===== src/rtl/hamming_tx_if.sv =====
// Handshake and serial-output bundle for the Hamming(15,11) transmit serializer.
// The producer side uses master, the serializer uses slave.
interface hamming_tx_if;
    logic [10:0] din;
    logic        din_valid;
    logic        din_ready;
    logic [14:0] codeword;
    logic        serial_out;
    logic        serial_valid;
    logic        frame_start;
    logic        done;

    modport master (
        output din,
        output din_valid,
        input  din_ready,
        input  codeword,
        input  serial_out,
        input  serial_valid,
        input  frame_start,
        input  done
    );

    modport slave (
        input  din,
        input  din_valid,
        output din_ready,
        output codeword,
        output serial_out,
        output serial_valid,
        output frame_start,
        output done
    );
endinterface


===== src/rtl/hamming_tx_serializer.sv =====
// Hamming(15,11) encoder feeding an LSB-first serializer with a programmable bit period.
// Parity sits at codeword indices 0/1/3/7; every output is a flop driven from next-state logic.
module hamming_tx_serializer #(
    parameter int unsigned CLKS_PER_BIT = 1
) (
    input  logic       clk,
    input  logic       rst_n,
    hamming_tx_if.slave bus
);

    typedef enum logic [1:0] {
        ST_IDLE  = 2'd0,
        ST_SHIFT = 2'd1,
        ST_DONE  = 2'd2
    } state_e;

    localparam logic [7:0] CNT_LAST = 8'(CLKS_PER_BIT - 1);
    localparam logic [3:0] LAST_BIT = 4'd14;

    function automatic logic [14:0] hamming_encode(input logic [10:0] d);
        logic [14:0] c;
        c        = 15'd0;
        c[2]     = d[0];
        c[4]     = d[1];
        c[5]     = d[2];
        c[6]     = d[3];
        c[14:8]  = d[10:4];
        c[0]     = ^{c[2], c[4], c[6], c[8], c[10], c[12], c[14]};
        c[1]     = ^{c[2], c[5], c[6], c[9], c[10], c[13], c[14]};
        c[3]     = ^{c[4], c[5], c[6], c[11], c[12], c[13], c[14]};
        c[7]     = ^{c[8], c[9], c[10], c[11], c[12], c[13], c[14]};
        return c;
    endfunction

    state_e      state_q,        state_d;
    logic [14:0] shift_reg_q,    shift_reg_d;
    logic [14:0] codeword_q,     codeword_d;
    logic [3:0]  bit_idx_q,      bit_idx_d;
    logic [7:0]  cnt_q,          cnt_d;
    logic        din_ready_q,    din_ready_d;
    logic        serial_out_q,   serial_out_d;
    logic        serial_valid_q, serial_valid_d;
    logic        frame_start_q,  frame_start_d;
    logic        done_q,         done_d;
    logic [14:0] enc_s;

    assign enc_s = hamming_encode(bus.din);

    // Next-state and next-output decode; outputs describe the cycle after this edge.
    always_comb begin
        state_d        = state_q;
        shift_reg_d    = shift_reg_q;
        codeword_d     = codeword_q;
        bit_idx_d      = bit_idx_q;
        cnt_d          = cnt_q;
        din_ready_d    = 1'b0;
        serial_out_d   = 1'b0;
        serial_valid_d = 1'b0;
        frame_start_d  = 1'b0;
        done_d         = 1'b0;
        case (state_q)
            ST_IDLE: begin
                if (bus.din_valid) begin
                    state_d        = ST_SHIFT;
                    shift_reg_d    = enc_s;
                    codeword_d     = enc_s;
                    bit_idx_d      = 4'd0;
                    cnt_d          = 8'd0;
                    serial_out_d   = enc_s[0];
                    serial_valid_d = 1'b1;
                    frame_start_d  = 1'b1;
                end else begin
                    din_ready_d    = 1'b1;
                end
            end
            ST_SHIFT: begin
                if (cnt_q == CNT_LAST) begin
                    cnt_d = 8'd0;
                    if (bit_idx_q == LAST_BIT) begin
                        state_d = ST_DONE;
                        done_d  = 1'b1;
                    end else begin
                        bit_idx_d      = bit_idx_q + 4'd1;
                        serial_out_d   = shift_reg_q[bit_idx_q + 4'd1];
                        serial_valid_d = 1'b1;
                    end
                end else begin
                    cnt_d          = cnt_q + 8'd1;
                    serial_out_d   = shift_reg_q[bit_idx_q];
                    serial_valid_d = 1'b1;
                    frame_start_d  = (bit_idx_q == 4'd0);
                end
            end
            ST_DONE: begin
                state_d     = ST_IDLE;
                bit_idx_d   = 4'd0;
                din_ready_d = 1'b1;
            end
            default: begin
                state_d     = ST_IDLE;
                bit_idx_d   = 4'd0;
                cnt_d       = 8'd0;
                din_ready_d = 1'b1;
            end
        endcase
    end

    // State and output registers; reset discards any partial frame without a done pulse.
    always_ff @(posedge clk) begin
        if (!rst_n) begin
            state_q        <= ST_IDLE;
            shift_reg_q    <= 15'd0;
            codeword_q     <= 15'd0;
            bit_idx_q      <= 4'd0;
            cnt_q          <= 8'd0;
            din_ready_q    <= 1'b1;
            serial_out_q   <= 1'b0;
            serial_valid_q <= 1'b0;
            frame_start_q  <= 1'b0;
            done_q         <= 1'b0;
        end else begin
            state_q        <= state_d;
            shift_reg_q    <= shift_reg_d;
            codeword_q     <= codeword_d;
            bit_idx_q      <= bit_idx_d;
            cnt_q          <= cnt_d;
            din_ready_q    <= din_ready_d;
            serial_out_q   <= serial_out_d;
            serial_valid_q <= serial_valid_d;
            frame_start_q  <= frame_start_d;
            done_q         <= done_d;
        end
    end

    assign bus.din_ready    = din_ready_q;
    assign bus.codeword     = codeword_q;
    assign bus.serial_out   = serial_out_q;
    assign bus.serial_valid = serial_valid_q;
    assign bus.frame_start  = frame_start_q;
    assign bus.done         = done_q;

endmodule


===== src/flat_wrapper.sv =====
// flat-port wrapper written by rule: the top's interface ports become plain ports
module hamming_tx_serializer_flat 
#(
    parameter int unsigned CLKS_PER_BIT = 1
)
  (clk, rst_n, bus_din, bus_din_valid, bus_din_ready, bus_codeword, bus_serial_out, bus_serial_valid, bus_frame_start, bus_done);
  hamming_tx_if bus_i ();
  input  logic clk;
  input  logic rst_n;
  input wire logic [$bits(bus_i.din)-1:0] bus_din;
  input wire logic [$bits(bus_i.din_valid)-1:0] bus_din_valid;
  output wire logic [$bits(bus_i.din_ready)-1:0] bus_din_ready;
  output wire logic [$bits(bus_i.codeword)-1:0] bus_codeword;
  output wire logic [$bits(bus_i.serial_out)-1:0] bus_serial_out;
  output wire logic [$bits(bus_i.serial_valid)-1:0] bus_serial_valid;
  output wire logic [$bits(bus_i.frame_start)-1:0] bus_frame_start;
  output wire logic [$bits(bus_i.done)-1:0] bus_done;
  assign bus_i.din = bus_din;
  assign bus_i.din_valid = bus_din_valid;
  assign bus_din_ready = bus_i.din_ready;
  assign bus_codeword = bus_i.codeword;
  assign bus_serial_out = bus_i.serial_out;
  assign bus_serial_valid = bus_i.serial_valid;
  assign bus_frame_start = bus_i.frame_start;
  assign bus_done = bus_i.done;
  hamming_tx_serializer #(.CLKS_PER_BIT(CLKS_PER_BIT)) u_core (.clk(clk), .rst_n(rst_n), .bus(bus_i));
endmodule

===== config.mk =====
export PLATFORM = ihp-sg13g2
export DESIGN_NAME = hamming_tx_serializer_flat
export DESIGN_NICKNAME = d
export VERILOG_FILES = /design/src/rtl/hamming_tx_if.sv /design/src/rtl/hamming_tx_serializer.sv /design/src/flat_wrapper.sv
export SDC_FILE = /design/constraint.sdc
export NUM_CORES = 1
export LEC_CHECK = 0
export BUFFER_PORTS_ARGS = -buffer_cell sg13g2_buf_2
export CAP_MARGIN = 20
export CORE_UTILIZATION = 35
export DETAILED_ROUTE_END_ITERATION = 10
export GPL_ROUTABILITY_DRIVEN = 1
export PLACE_DENSITY = 0.5
export SYNTH_ARGS = -nofsm -noshare
export SYNTH_HDL_FRONTEND = slang
export SYNTH_SLANG_ARGS = --single-unit

===== constraint.sdc =====
create_clock -name clk -period 1.45 [get_ports clk]
set_input_delay 0 -clock clk [delete_from_list [all_inputs] [get_ports clk]]
set_output_delay 0 -clock clk [all_outputs]
set_load 0.005 [all_outputs]

Word level (Yosys, flattened, before mapping)
Cells that the tools add are included. Widths: inputs -> output; s select.

Memories: 0. Memory bits (writable): 0. Register bits after elaboration: 34. Word-level logic and storage cells: 61. Bits in read-only memories: 0. Output and inout bits: 20. Bits in latches: 0.

Multiply operators: 0. Mux-type cells: 28. Reductions and logical operators: 12. Eq/ne operators: 7. $lt $le $gt $ge: 2. Bitwise gates (word level): 1. Shift operators: 0. Div/mod/pow operators: 0. $add $sub $neg: 2.

Operators with widths (count): $reduce_xor 7->1 (4); $pmux 8 s3 (1); $mux 8 (2); $mux 4 (3); $mux 1 (11); $lt 4x5->1 const B (2); $reduce_and 3->1 (3); $add 8x1->8 const B (1); $bmux 1 s4 (2); $logic_not 8->1 (1); $pmux 1 s2 (4); $pmux 4 s2 (1); $mux 2 (3); $add 4x1->4 const B (1); $eq 4x4->1 const B (1); $logic_not 4->1 (1); $ne 2x1->1 const B (2); $ne 2x2->1 const B (2); $pmux 2 s2 (1); $reduce_and 2->1 (2); $eq 2x1->1 const B (1); $eq 2x2->1 const B (1); $logic_not 2->1 (1); $not 1->1 (1).

Depth between registers and ports, before layout
Gate-level depths: netlist (run 1).

Word-level depth: 6. Gate-level depth with buffers: 7. Gate-level depth less buffers: 5.

Worst setup path before layout (run 1)
No wires, ideal clock.

Kind: reg-to-reg. Start point: register u_core.cnt_q[0]. End point: register u_core.bit_idx_q[0]. Clock period less this slack: 1.125 ns. Path slack: 0.325 ns. Cell stages (with the launch flop): 6. Arrival: 1.003 ns. Cells stage by stage: dfrbpq_1 nor4_2 nand3_1 o21ai_1 mux2_2 nor2_1.

Longest elaborated chain between the ends: 3.

RTL lines: start: declaration (RTL line hamming_tx_serializer.sv:39) `logic [7:0] cnt_q, cnt_d;`; start signal: assignment (RTL line hamming_tx_serializer.sv:126) `cnt_q <= cnt_d;`; $logic_not 8->1 (RTL line hamming_tx_serializer.sv:77) `if (cnt_q == CNT_LAST) begin`; $ne 2x1->1 (no line); $reduce_and 3->1 (no line); end signal: assignment (RTL line hamming_tx_serializer.sv:125) `bit_idx_q <= bit_idx_d;`; end: declaration (RTL line hamming_tx_serializer.sv:38) `logic [3:0] bit_idx_q, bit_idx_d;`.

No other way between the ends. A chain may end at the register's enable or synchronous reset.

Final worst setup path (run 1)
Ends and elaborated chain as after synthesis.

==> results of run 1 <==
[layer usage]
metal / part of all wire / vias to the layer above / track usage
Metal1: - / 995 / -
Metal2: 0.52 / 788 / 0.138
Metal3: 0.45 / 40 / 0.0911
Metal4: 0.033 / 2 / 0
Metal5: 0.0035 / - / 0
[per-stage QoR]
stage,utilization,worst slack (ps)
2_1_floorplan,-,325
3_3_place_gp,0.425,215
3_5_place_dp,0.425,192
4_1_cts,0.463,174
5_1_grt,0.463,75.3
6_report,0.463,154
[cell families (layout without fill, tap and decap cells)]
group / count (synthesis) / after routing / synth area share
AOI/OAI and AO/OA: 45 / 45 / 0.119
xor gates and xnor gates: 24 / 24 / 0.0953
buffers and inverters: 19 / 88 / 0.0358
DFF: 34 / 34 / 0.456
muxes: 8 / 8 / 0.0566
other: 1 / 34 / 0.00199
and+or+nand+nor: 100 / 100 / 0.235
[worst max-delay path, stage by stage (launching register included)]
cell and delay [ps]:
sg13g2_dfrbpq_1 240, sg13g2_nor4_2 200, sg13g2_nand3_1 160, sg13g2_o21ai_1 280
sg13g2_mux2_2 240, sg13g2_nor2_1 50
[Yosys cell counts, drive strengths merged]
| cell type | number | area share |
|---|---|---|
| buf | 11 | 0.024 |
| a22oi | 4 | 0.012 |
| nor4 | 4 | 0.018 |
| xnor2 | 20 | 0.079 |
| a221oi | 3 | 0.012 |
| dfrbpq | 34 | 0.46 |
| nand3 | 10 | 0.025 |
| or3 | 1 | 0.0035 |
| a21o | 1 | 0.0035 |
| nand2 | 44 | 0.087 |
| a21oi | 24 | 0.060 |
| tiehi | 1 | 0.0020 |
| mux4 | 3 | 0.031 |
| and3 | 1 | 0.0035 |
| nor2b | 5 | 0.012 |
| xor2 | 4 | 0.016 |
| nand2b | 3 | 0.0074 |
| o21ai | 13 | 0.032 |
| nand4 | 8 | 0.024 |
| nor3 | 4 | 0.0099 |
| nand3b | 1 | 0.0035 |
| nor2 | 15 | 0.030 |
| mux2 | 5 | 0.025 |
| inv | 8 | 0.012 |
| and2 | 3 | 0.0074 |
| and4 | 1 | 0.0040 |
[worst paths after layout]
| check | from | end | slack (ps) | cells past startpoint |
|---|---|---|---|---|
| worst max-delay path | u_core.cnt_q[0]$_SDFFE_PN0P_ | u_core.bit_idx_q[0]$_SDFFE_PN0P_ | 150 | 5 |
| worst min-delay path | bus_din_valid | u_core.bus.din_ready$_SDFF_PN1_ | 300 | 3 |
| worst min register to register | u_core.shift_reg_q[11]$_SDFFE_PN0P_ | u_core.shift_reg_q[11]$_SDFFE_PN0P_ | 320 | 2 |
| worst max register to register | u_core.cnt_q[0]$_SDFFE_PN0P_ | u_core.bit_idx_q[0]$_SDFFE_PN0P_ | 150 | 5 |
[power groups by stage]
stage	Combinational [W]	Clock, W	Sequential, W
finish	0.000280	0.000463	0.00136
global route	0.000313	0.000525	0.00136
CTS	0.000281	0.000485	0.00136
detailed placement	0.000259	0	0.00137
global placement	0.000260	0	0.00137
floorplan	0.000168	0	0.00136
[state kept, by name, summed over array words and instances, names as in the netlist]
register	count
u_core.cnt_q	8
u_core.bit_idx_q	4
u_core.bus.serial_out	1
u_core.bus.din_ready	1
u_core.shift_reg_q	15
u_core.bus.serial_valid	1
u_core.bus.done	1
u_core.state_q	2
u_core.bus.frame_start	1
[layout make-up]
cell class,count,share of cell area
inverter,8,0.00941
multi-input combinational,177,0.400
sequential,34,0.360
timing repair buffer,65,0.142
clock buffer,9,0.0282
clock inverter,6,0.00706
tie,34,0.0533
==> metrics.md, run 1 <==
| Metric | Value |
|---|---|
| Wire length of the first global-routing pass | `11500 um` |
| Post-CTS Setup Inserts | `0` |
| Share of cells above drive strength 1 | `0.138` |
| Type of the most critical hold path | `input pin to register` |
| Hold Violations, Final | `0` |
| Area of the core | `0.0100 sq mm` |
| Final-layout setup total negative slack | `0 ps` |
| Area of all placed cells without fillers | `0.00463 sq mm` |
| Share of total power in sequential cells | `0.646` |
| Antenna Diode Count | `0` |
| Worst clock skew | `4.74 ps` |
| CTS tree | `done` |
| Number of global-route vias before repair | `1841` |
| Psw | `0.000396 W` |
| Number of standard cells in the layout, taps in and fillers out | `333` |
| DRT Wirelength | `7460 um` |
| Avg WL per Cell | `22.4 um` |
| Final net count | `343` |
| DRC | `0` |
| Arrival time at the worst endpoint | `1400 ps` |
| Netlist area before placement | `0.00365 sq mm` |
| Antenna Violating Nets Remaining | `0` |
| Number of antenna violations at the first check in global routing | `0` |
| Endpoints failing setup | `0` |
| Total of warnings raised by yosys | `1` |
| Total power draw | `0.00210 W` |
| IO Count | `34` |
| Synth Instances | `231` |
| Die outline area | `0.0188 sq mm` |
| Via density | `5.48` |
| Number of buffers created by CTS | `9` |
| Category of the most critical setup path | `register to register` |
| Clk root buf | `sg13g2_buf_4` |
| Switch share | `0.189` |
| GRT Resource Usage Total | `0.0559` |
| RSZ-0062 raised after global routing | `no` |
| Number of max-cap violations | `0` |
| Quantity of hold-fixing buffers added after cts | `13` |
| Sequential cell area in the final layout | `0.00167 sq mm` |
| Routed via count | `1825` |
| Fraction of power consumed by the clock network | `0.220` |
| Total placed cells including tap cells | `305` |
| Max Fclk | `772 MHz` |
| Sequential element share of the synthesized area | `0.456` |
| #FFs+latches synth | `34` |
| Combinational fraction of design power | `0.134` |
| Largest net degree at the start of global routing | `9` |
| Int Power | `0.00170 W` |
| Max Root-Sink Buffers | `2` |
| Commonest non-fill, non-tap cell in the layout | `sg13g2_nand2_1` |
| Startpoint class of the critical path | `register` |
| Worst Hold Slack | `303 ps` |
| Leakage dissipation | `350 nW` |
| Number of well taps | `0` |
| Commonest cells after routing, fill and taps aside | `44 x sg13g2_nand2_1, 34 x sg13g2_dfrbpq_1, 34 x sg13g2_tiehi` |
| Crit end category | `register` |
| Die height | `137 um` |
| 1st-iter DRT viols | `125` |
| PwrDens | `453 mW/mm^2` |
| Cell variety after synth | `29` |
| Final-layout fill cell count | `634` |
| Max Slew Vio Count | `0` |
| Relative slew margins | `0.884` |
| DPL Wire Length | `5840 um` |
| Sinks on the clock net | `34` |
| Worst voltage drop across the vdd grid | `0.00565 V` |
| Routability congestion estimate | `0.494` |
| Time the final worst path needs with I/O delays and setup | `1300 ps` |
| Starting Density | `0.365` |
| Result of the run | `complete, no violations` |
| Placed cell areas | `0.00425 sq mm` |
| Overall overflow remaining after global route | `0` |
| Number of iterations in the first detailed-routing pass | `4` |
| Final clock period utilization by the worst path | `0.894` |
| Transition time at the pin with the least slew margin | `292 ps` |
| Synthesized area divided by synthesized cell count | `15.8 sq um` |
| Overall die width | `137 um` |
| Wire length on Metal3 | `3330 um` |
| Routed length on Metal2 | `3850 um` |
| Clock insertion delay at the later pin of the skew report | `230 ps` |
| Site row count | `26` |
| Worst-path maximum fanout | `8` |
| Area used by multi-input combinational logic | `0.00185 sq mm` |
| Max-fanout violation count | `0` |
| Clock-pin slew of the registers on the worst-case setup and hold paths | `40 ps` |
| Resize count post-CTS | `0` |
| Count of input and output buffers | `33` |
| Synth-to-Final Area Change | `26.6%` |
| Total length of routed Metal4 wires | `247 um` |
| H-tree depth | `3` |
| Critical path data required time | `1550 ps` |
Power figures use the tool's default switching activity.
==> inputs of run 2 (changes only) <==
Settings changed: ABC_AREA set to 1.
Clock period 1.45 ns to 1.4 ns, I/O delays scaled along.
==> run 2 against run 1 <==
Die area rose by 1.9%. Critical endpoint is now u_core.shift_reg_q[4]$_SDFFE_PN0P_. Utilization down 2.5 points. Largest cell class unchanged. Critical path type unchanged. Highest routed layer is now Metal4. First-iteration DRC count unchanged. Hold slack got worse by 280 ps. Global-route usage fell by 0.053 points. Area after synthesis up 2.6%.
==> metrics.md, run 2 <==
| Metric | Value |
|---|---|
| Total of warnings raised by yosys | `1 (unchanged)` |
| Most frequent cell after synthesis | `sg13g2_nand2_1` |
| Flip-flop count of the largest register after layout | `15 (unchanged)` |
| Time the final worst path needs with I/O delays and setup | `1290 ps (-9.38 ps)` |
| Total power draw | `0.00224 W (+6.6%)` |
| Dominant combinational cell family by area after synthesis | `simple AND/OR/NAND/NOR gates` |
| Origin of the critical flop-to-flop path | `u_core.state_q[0]$_SDFFE_PN0P_` |
| 1st-iter DRT viols | `125 (unchanged)` |
| Leakage dissipation | `386 nW (+10%)` |
| Starting Density | `0.356 (-0.00948)` |
| Wire length on Metal3 | `3290 um (-1.3%)` |
| Count of input and output buffers | `33 (unchanged)` |
| Area share of the leading cell type in the synthesized netlist | `0.444 (-0.0115)` |
| DPL Wire Length | `5880 um (+0.61%)` |
| Number of standard cells in the layout, taps in and fillers out | `365 (+9.6%)` |
| Antenna Violating Nets Remaining | `0 (unchanged)` |
| Routed via count | `1865 (+2.2%)` |
| Via density | `5.11 (-6.8%)` |
| IO Count | `34 (unchanged)` |
| Die height | `138 um (+0.95%)` |
| Netlist area before placement | `0.00375 sq mm (+2.6%)` |
| Post-synth top area cell | `sg13g2_dfrbpq_1` |
| Worst voltage drop across the vdd grid | `0.00371 V (-34%)` |
| Overall overflow remaining after global route | `0 (unchanged)` |
| Worst Setup SP | `u_core.state_q[0]$_SDFFE_PN0P_` |
| Startpoint class of the critical path | `register` |
| Number of buffers created by CTS | `9 (unchanged)` |
| Total placed cells including tap cells | `340 (+11%)` |
| RSZ-0062 raised after global routing | `no` |
| Worst-path maximum fanout | `8 (unchanged)` |
| Slack of the critical path | `113 ps (-40.6 ps)` |
| Routability congestion estimate | `0.485 (-1.7%)` |
| CTS tree | `done` |
| Multiplexer share of the synthesized area | `0 (-0.0566)` |
| Clk root buf | `sg13g2_buf_4` |
| Max Fclk | `777 MHz (+0.73%)` |
| Number of antenna violations at the first check in global routing | `0 (unchanged)` |
| Final-layout setup total negative slack | `0 ps (unchanged)` |
| Psw | `0.000465 W (+17%)` |
| Share of cells above drive strength 1 | `0.175 (+0.0372)` |
| Arrival time at the worst endpoint | `1400 ps (about the same)` |
| Final net count | `375 (+9.3%)` |
| Wire length of the first global-routing pass | `11700 um (+2.2%)` |
| DR top layer | `Metal4` |
| Combinational fraction of design power | `0.143 (+0.009)` |
| Synthesized-area fraction occupied by and/or/nand/nor cells | `0.265 (+0.0299)` |
| Overall die width | `138 um (+0.95%)` |
| Total length of routed Metal4 wires | `74 um (-70%)` |
| Transition time at the pin with the least slew margin | `266 ps (-26.2 ps)` |
| Endpoints failing setup | `0 (unchanged)` |
| Cell variety after synth | `26 (-10%)` |
| Result of the run | `complete, no violations` |
| Commonest cells after routing, fill and taps aside | `49 x sg13g2_nand2_1, 35 x sg13g2_buf_2, 34 x sg13g2_dfrbpq_1, 34 x sg13g2_tiehi, 33 x sg13g2_inv_1` |
| Largest registers | `u_core.shift_reg_q (15), u_core.cnt_q (8), u_core.bit_idx_q (4)` |
| Xor-xnor portion of the synthesized cell area | `0.0736 (-0.0218)` |
| Switch share | `0.208 (+0.0188)` |
| Site row count | `27 (+3.8%)` |
| Largest net degree at the start of global routing | `9 (unchanged)` |
| Synthesized area divided by synthesized cell count | `13.9 sq um (-12%)` |
| Worst reg-to-reg path cell count | `7 (+2)` |
| Number of global-route vias before repair | `1942 (+5.5%)` |
| Synth-to-Final Area Change | `22.9%` |
| Antenna Diode Count | `0 (unchanged)` |
| Primary FF master, synth | `sg13g2_dfrbpq_1` |
| Number of iterations in the first detailed-routing pass | `4 (unchanged)` |
| Routed length on Metal2 | `3920 um (+1.9%)` |
| Int Power | `0.00177 W (+4.1%)` |
| Max Slew Vio Count | `0 (unchanged)` |
| Commonest non-fill, non-tap cell in the layout | `sg13g2_nand2_1` |
| Number of max-cap violations | `0 (unchanged)` |
| Critical path destination | `u_core.shift_reg_q[4]$_SDFFE_PN0P_` |
| Die outline area | `0.0192 sq mm (+1.9%)` |
| PwrDens | `486 mW/mm^2 (+7.1%)` |
| Max Root-Sink Buffers | `2 (unchanged)` |
| Hold Violations, Final | `0 (unchanged)` |
| Final clock period utilization by the worst path | `0.919 (+0.0252)` |
| #FFs+latches synth | `34 (unchanged)` |
| Synth Instances | `269 (+16%)` |
| Most used standard cells in the synthesized netlist | `49 x sg13g2_nand2_1, 34 x sg13g2_dfrbpq_1, 32 x sg13g2_a21oi_1` |
| Sinks on the clock net | `34 (unchanged)` |
| Max-fanout violation count | `0 (unchanged)` |
| Area of the core | `0.0105 sq mm (+5.3%)` |
| Category of the most critical setup path | `register to register` |
| Register-to-register setup slack | `110 ps (-40 ps)` |
| Share of total power in sequential cells | `0.636 (-0.010)` |
| Number of well taps | `0 (unchanged)` |
| Top area cells in the synthesized netlist | `sg13g2_dfrbpq_1 44%, sg13g2_nand2_1 9.5%, sg13g2_a21oi_1 7.7%, sg13g2_xnor2_1 6.2%, sg13g2_o21ai_1 4.6%` |
| Clock-pin slew of the registers on the worst-case setup and hold paths | `40 ps (about the same)` |
| Compound-Gate Fraction of Synth Area | `0.133 (+0.0140)` |
| Register with the most flip-flops | `u_core.shift_reg_q` |
| Critical path data required time | `1510 ps (-40 ps)` |
| Avg WL per Cell | `20.0 um (-11%)` |
| Type of the most critical hold path | `input pin to register` |
| DRT Wirelength | `7290 um (-2.3%)` |
| Pre-CTS setup slack | `172 ps (-20.0 ps)` |
| Sequential element share of the synthesized area | `0.444 (-0.0115)` |
| GRT Resource Usage Total | `0.0554 (-0.000526)` |
| Relative slew margins | `0.894 (+0.0105)` |
| H-tree depth | `3 (unchanged)` |
| Crit end category | `register` |
| Worst clock skew | `4.25 ps (-0.494 ps)` |
| Fraction of power consumed by the clock network | `0.221 (about the same)` |
| Clock insertion delay at the later pin of the skew report | `230 ps (about the same)` |
| DRC | `0 (unchanged)` |
| End of the worst register-to-register path | `u_core.shift_reg_q[4]$_SDFFE_PN0P_` |
## run 2: how the worst min path moves through the flow
| stage | depth (start not counted) | slack, ps | to | startpoint |
|---|---|---|---|---|
| 2_1_floorplan | 2 | 140 | u_core.bus.din_ready$_SDFF_PN1_ | bus_din_valid |
| 3_3_place_gp | 1 | 220 | bus_din_ready | u_core.bus.din_ready$_SDFF_PN1_ |
| 3_5_place_dp | 3 | 220 | u_core.shift_reg_q[4]$_SDFFE_PN0P_ | rst_n |
| 4_1_cts | 3 | 5 | u_core.shift_reg_q[6]$_SDFFE_PN0P_ | bus_din[3] |
| 5_1_grt | 3 | 30 | u_core.shift_reg_q[8]$_SDFFE_PN0P_ | bus_din[4] |
| 6_report | 3 | 30 | u_core.shift_reg_q[12]$_SDFFE_PN0P_ | bus_din[8] |
## run 2: logic make-up (layout without fill, tap and decap cells)
group / after synthesis / count (layout)
compound gates: 54 / 54
xor+xnor: 19 / 19
buf+inv: 41 / 104
flops: 34 / 34
other cells: 1 / 34
simple gates: 120 / 120
## run 2: critical path: stages, from the launching register on
cell                  delay, ps
sg13g2_dfrbpq_1             240
sg13g2_nor2_2                90
sg13g2_nand2_2              150
sg13g2_inv_4                 60
sg13g2_buf_2                120
sg13g2_o21ai_1               70
sg13g2_a21oi_1               60
sg13g2_dlygate4sd3_1        370
## run 2: metal layers
| layer | track usage | up-vias |
|---|---|---|
| Metal2 | 0.135 | 793 |
| Metal4 | 0 | 0 |
| Metal5 | 0 | - |
| Metal3 | 0.0920 | 22 |
| Metal1 | - | 1050 |
## run 2: what timing repair did
| item | in CTS | in global routing |
|---|---|---|
| resized for setup | 0 | 1 |
| hold buffers | 9 | 1 |
| setup buffers | 0 | 0 |
| setup endpoints to repair | 0 | 1 |
| hold endpoints to repair | 10 | 1 |
## run 2: area by class of cell
class	instances	area, sq um
Multi-Input combinational cell	193	1770
Inverter	34	209
Fill cell	676	5930
Clock buffer	9	131
Tie cell	34	247
Clock inverter	6	32.7
Timing Repair Buffer	55	553
Sequential cell	34	1670
## run 2: per-stage QoR
stage	area (sq um)	utilization	hold slack, ps
3_5_place_dp	4280	0.406	221
3_3_place_gp	4280	0.406	222
5_1_grt	4610	0.437	25.9
4_1_cts	4590	0.436	4.89
6_report	4610	0.437	26.4
2_1_floorplan	3990	-	136
## run 2: power groups by stage
stage,Combinational [W],Clock [W],Sequential [W]
3_5_place_dp,0.000304,0,0.00144
3_3_place_gp,0.000305,0,0.00144
2_1_floorplan,0.000207,0,0.00142
5_1_grt,0.000362,0.000561,0.00143
4_1_cts,0.000321,0.000517,0.00142
6_report,0.000320,0.000494,0.00142
==> inputs of run 3 (changes only) <==
Settings changed: CELL_PAD_IN_SITES_DETAIL_PLACEMENT set to 1, CELL_PAD_IN_SITES_GLOBAL_PLACEMENT set to 1, PLACE_DENSITY 0.5 to 0.62.
==> run 3 against run 2 <==
Clock skew grew 4.8 ps. Highest routed layer unchanged. Register-to-register slack gained 50 ps. Power grew 0.67%. Cell count shrank 0.55%. First-iteration DRC count shrank 50%.
==> metrics.md, run 3 (synthesis results as in run 2) <==
| Metric | Value |
|---|---|
| Via density | `5.17 (+1.2%)` |
| Endpoints failing setup | `0 (unchanged)` |
| Sinks on the clock net | `34 (unchanged)` |
| Transition time at the pin with the least slew margin | `292 ps (+26.3 ps)` |
| Fraction of power consumed by the clock network | `0.226 (+0.005)` |
| Final Core Density | `0.435 (-0.00241)` |
| Avg WL per Cell | `22.0 um (+10%)` |
| Leakage dissipation | `353 nW (-8.6%)` |
| Final clock period utilization by the worst path | `0.887 (-0.0323)` |
| Flip-flop count of the largest register after layout | `15 (unchanged)` |
| Share of cells above drive strength 1 | `0.176 (+0.000966)` |
| Overall die width | `138 um (unchanged)` |
| Commonest cells after routing, fill and taps aside | `48 x sg13g2_nand2_1, 34 x sg13g2_dfrbpq_1, 34 x sg13g2_tiehi` |
| Result of the run | `complete, no violations` |
| Synth-to-Final Area Change | `22.2%` |
| Max Root-Sink Buffers | `2 (unchanged)` |
| Register with the most flip-flops | `u_core.shift_reg_q` |
| H-tree depth | `3 (unchanged)` |
| Register-to-register setup slack | `160 ps (+50 ps)` |
| End of the worst register-to-register path | `u_core.bus.serial_out$_SDFF_PN0_` |
| Antenna Diode Count | `0 (unchanged)` |
| DPL Wire Length | `6360 um (+8.2%)` |
| Count of input and output buffers | `33 (unchanged)` |
| Number of global-route vias before repair | `2022 (+4.1%)` |
| Die height | `138 um (unchanged)` |
| Overall overflow remaining after global route | `0 (unchanged)` |
| Starting Density | `0.356 (unchanged)` |
| Post-CTS Setup Inserts | `0 (unchanged)` |
| Relative slew margins | `0.884 (-0.0105)` |
| Final-layout fill cell count | `801 (+18%)` |
| Number of well taps | `0 (unchanged)` |
| DRC | `0 (unchanged)` |
| Category of the most critical setup path | `register to register` |
| Number of max-cap violations | `0 (unchanged)` |
| Int Power | `0.00177 W (-0.19%)` |
| Origin of the worst min-delay path | `bus_din[3]` |
| Switch share | `0.214 (+0.00677)` |
| Sequential cell area in the final layout | `0.00167 sq mm (unchanged)` |
| Crit end category | `register` |
| Psw | `0.000483 W (+3.9%)` |
| Largest net degree at the start of global routing | `9 (unchanged)` |
| Worst hold path endpoint | `u_core.shift_reg_q[6]$_SDFFE_PN0P_` |
| Number of cells on the worst hold path | `3 (unchanged)` |
| Worst-path maximum fanout | `8 (unchanged)` |
| Antenna Violating Nets Remaining | `0 (unchanged)` |
| Final net count | `373 (-0.53%)` |
| Worst reg-to-reg path cell count | `8 (+1)` |
| Critical path data required time | `1500 ps (about the same)` |
| Max-fanout violation count | `0 (unchanged)` |
| Site row count | `27 (unchanged)` |
| Routability congestion estimate | `0.492 (+1.4%)` |
| Max Slew Vio Count | `0 (unchanged)` |
| RSZ-0062 raised after global routing | `no` |
| Time the final worst path needs with I/O delays and setup | `1240 ps (-45.2 ps)` |
| Arrival time at the worst endpoint | `1340 ps (-60 ps)` |
| CTS tree | `done` |
| Hold Violations, Final | `0 (unchanged)` |
| Number of antenna violations at the first check in global routing | `0 (unchanged)` |
| Largest registers | `u_core.shift_reg_q (15), u_core.cnt_q (8), u_core.bit_idx_q (4)` |
| Wire length of the first global-routing pass | `12600 um (+7.3%)` |
| Share of total power in sequential cells | `0.631 (-0.005)` |
| Number of buffers created by CTS | `9 (unchanged)` |
| Commonest non-fill, non-tap cell in the layout | `sg13g2_nand2_1` |
| Clock-pin slew of the registers on the worst-case setup and hold paths | `50 ps (about the same)` |
| Routed via count | `1877 (+0.64%)` |
| Type of the most critical hold path | `input pin to register` |
| Worst voltage drop across the vdd grid | `0.00339 V (-8.7%)` |
| 1st-iter DRT viols | `62 (-50%)` |
| Clk root buf | `sg13g2_buf_4` |
| Origin of the critical flop-to-flop path | `u_core.bit_idx_q[0]$_SDFFE_PN0P_` |
| Area of the core | `0.0105 sq mm (unchanged)` |
| Clock insertion delay at the later pin of the skew report | `230 ps (about the same)` |
| Area used by multi-input combinational logic | `0.00177 sq mm (+0.21%)` |
| Combinational fraction of design power | `0.143 (about the same)` |
| PwrDens | `492 mW/mm^2 (+1.2%)` |
| DRT Wirelength | `7990 um (+9.7%)` |
| Startpoint class of the critical path | `register` |
| GRT Resource Usage Total | `0.0590 (+0.00356)` |
| IO Count | `34 (unchanged)` |
| Die outline area | `0.0192 sq mm (unchanged)` |
| Max Fclk | `805 MHz (+3.6%)` |
| Number of iterations in the first detailed-routing pass | `4 (unchanged)` |
| Final-layout setup total negative slack | `0 ps (unchanged)` |
| Worst clock skew | `9.01 ps (+4.76 ps)` |
## run 3: cell count changes in the layout (fill, tap and decap cells not counted), sizes merged
| cell | change |
|---|---|
| dlygate4sd3 | -2 |
## run 3: per-layer routing
layer   vias up  global-route usage  wire length, um
Metal1     1045                   -                -
Metal2      820               0.145             4270
Metal3       12              0.0966             3660
Metal4        0                   0               66
Metal5        -                   0                0
## run 3: layout make-up
type                    count  share of cell area
inverters                  34              0.0455
flip-flops and latches     34               0.364
clock buffers               9              0.0285
clock inverters             6             0.00713
repair buffers             53               0.114
tie cells                  34              0.0539
multi-input cells         193               0.387
## run 3: power groups by stage
stage	Combinational (W)	Sequential [W]	Clock (W)
floorplan	0.000207	0.00142	0
global placement	0.000310	0.00144	0
detailed placement	0.000312	0.00144	0
CTS	0.000322	0.00142	0.000528
global route	0.000367	0.00143	0.000581
finish	0.000322	0.00142	0.000509
## run 3: how the worst max path moves through the flow
stage | from | endpoint | slack [ps] | cells after the start
after floorplan | u_core.bit_idx_q[0]$_SDFFE_PN0P_ | u_core.bus.serial_out$_SDFF_PN0_ | 440 | 8
after global placement | u_core.bit_idx_q[0]$_SDFFE_PN0P_ | u_core.bus.serial_out$_SDFF_PN0_ | 60 | 11
after detailed placement | u_core.bit_idx_q[0]$_SDFFE_PN0P_ | u_core.bus.serial_out$_SDFF_PN0_ | 70 | 11
after CTS | u_core.bit_idx_q[0]$_SDFFE_PN0P_ | u_core.bus.serial_out$_SDFF_PN0_ | 40 | 11
after global routing | u_core.bit_idx_q[0]$_SDFFE_PN0P_ | u_core.bus.serial_out$_SDFF_PN0_ | 20 | 8
final | u_core.bit_idx_q[0]$_SDFFE_PN0P_ | u_core.bus.serial_out$_SDFF_PN0_ | 160 | 8
## run 3: per-stage QoR
stage / total power [W] / std cells / hold slack, ps / setup slack, ps / cell area (sq um)
6_report: 0.00225 / 363 / 6.90 / 158 / 4580
3_5_place_dp: 0.00175 / 340 / 223 / 67.2 / 4280
4_1_cts: 0.00227 / 360 / 1.87 / 36.9 / 4520
3_3_place_gp: 0.00175 / 340 / 214 / 58.0 / 4280
2_1_floorplan: 0.00163 / 302 / 136 / 442 / 3990
5_1_grt: 0.00237 / 363 / 20.2 / 18.8 / 4580
## run 3: critical path, cell delays in order (launching register included)
cell	delay, ps
sg13g2_dfrbpq_1	270
sg13g2_buf_4	170
sg13g2_nand3_1	150
sg13g2_xnor2_1	180
sg13g2_nand2_1	70
sg13g2_nand3_1	90
sg13g2_a21oi_1	90
sg13g2_nor2_1	50
sg13g2_nor2b_1	50
## run 3: what timing repair did
item | CTS | global route
hold buffers | 5 | 3
resized for setup | 0 | 3
hold endpoints to repair | 6 | 3
endpoints found under the setup margin | 0 | 1
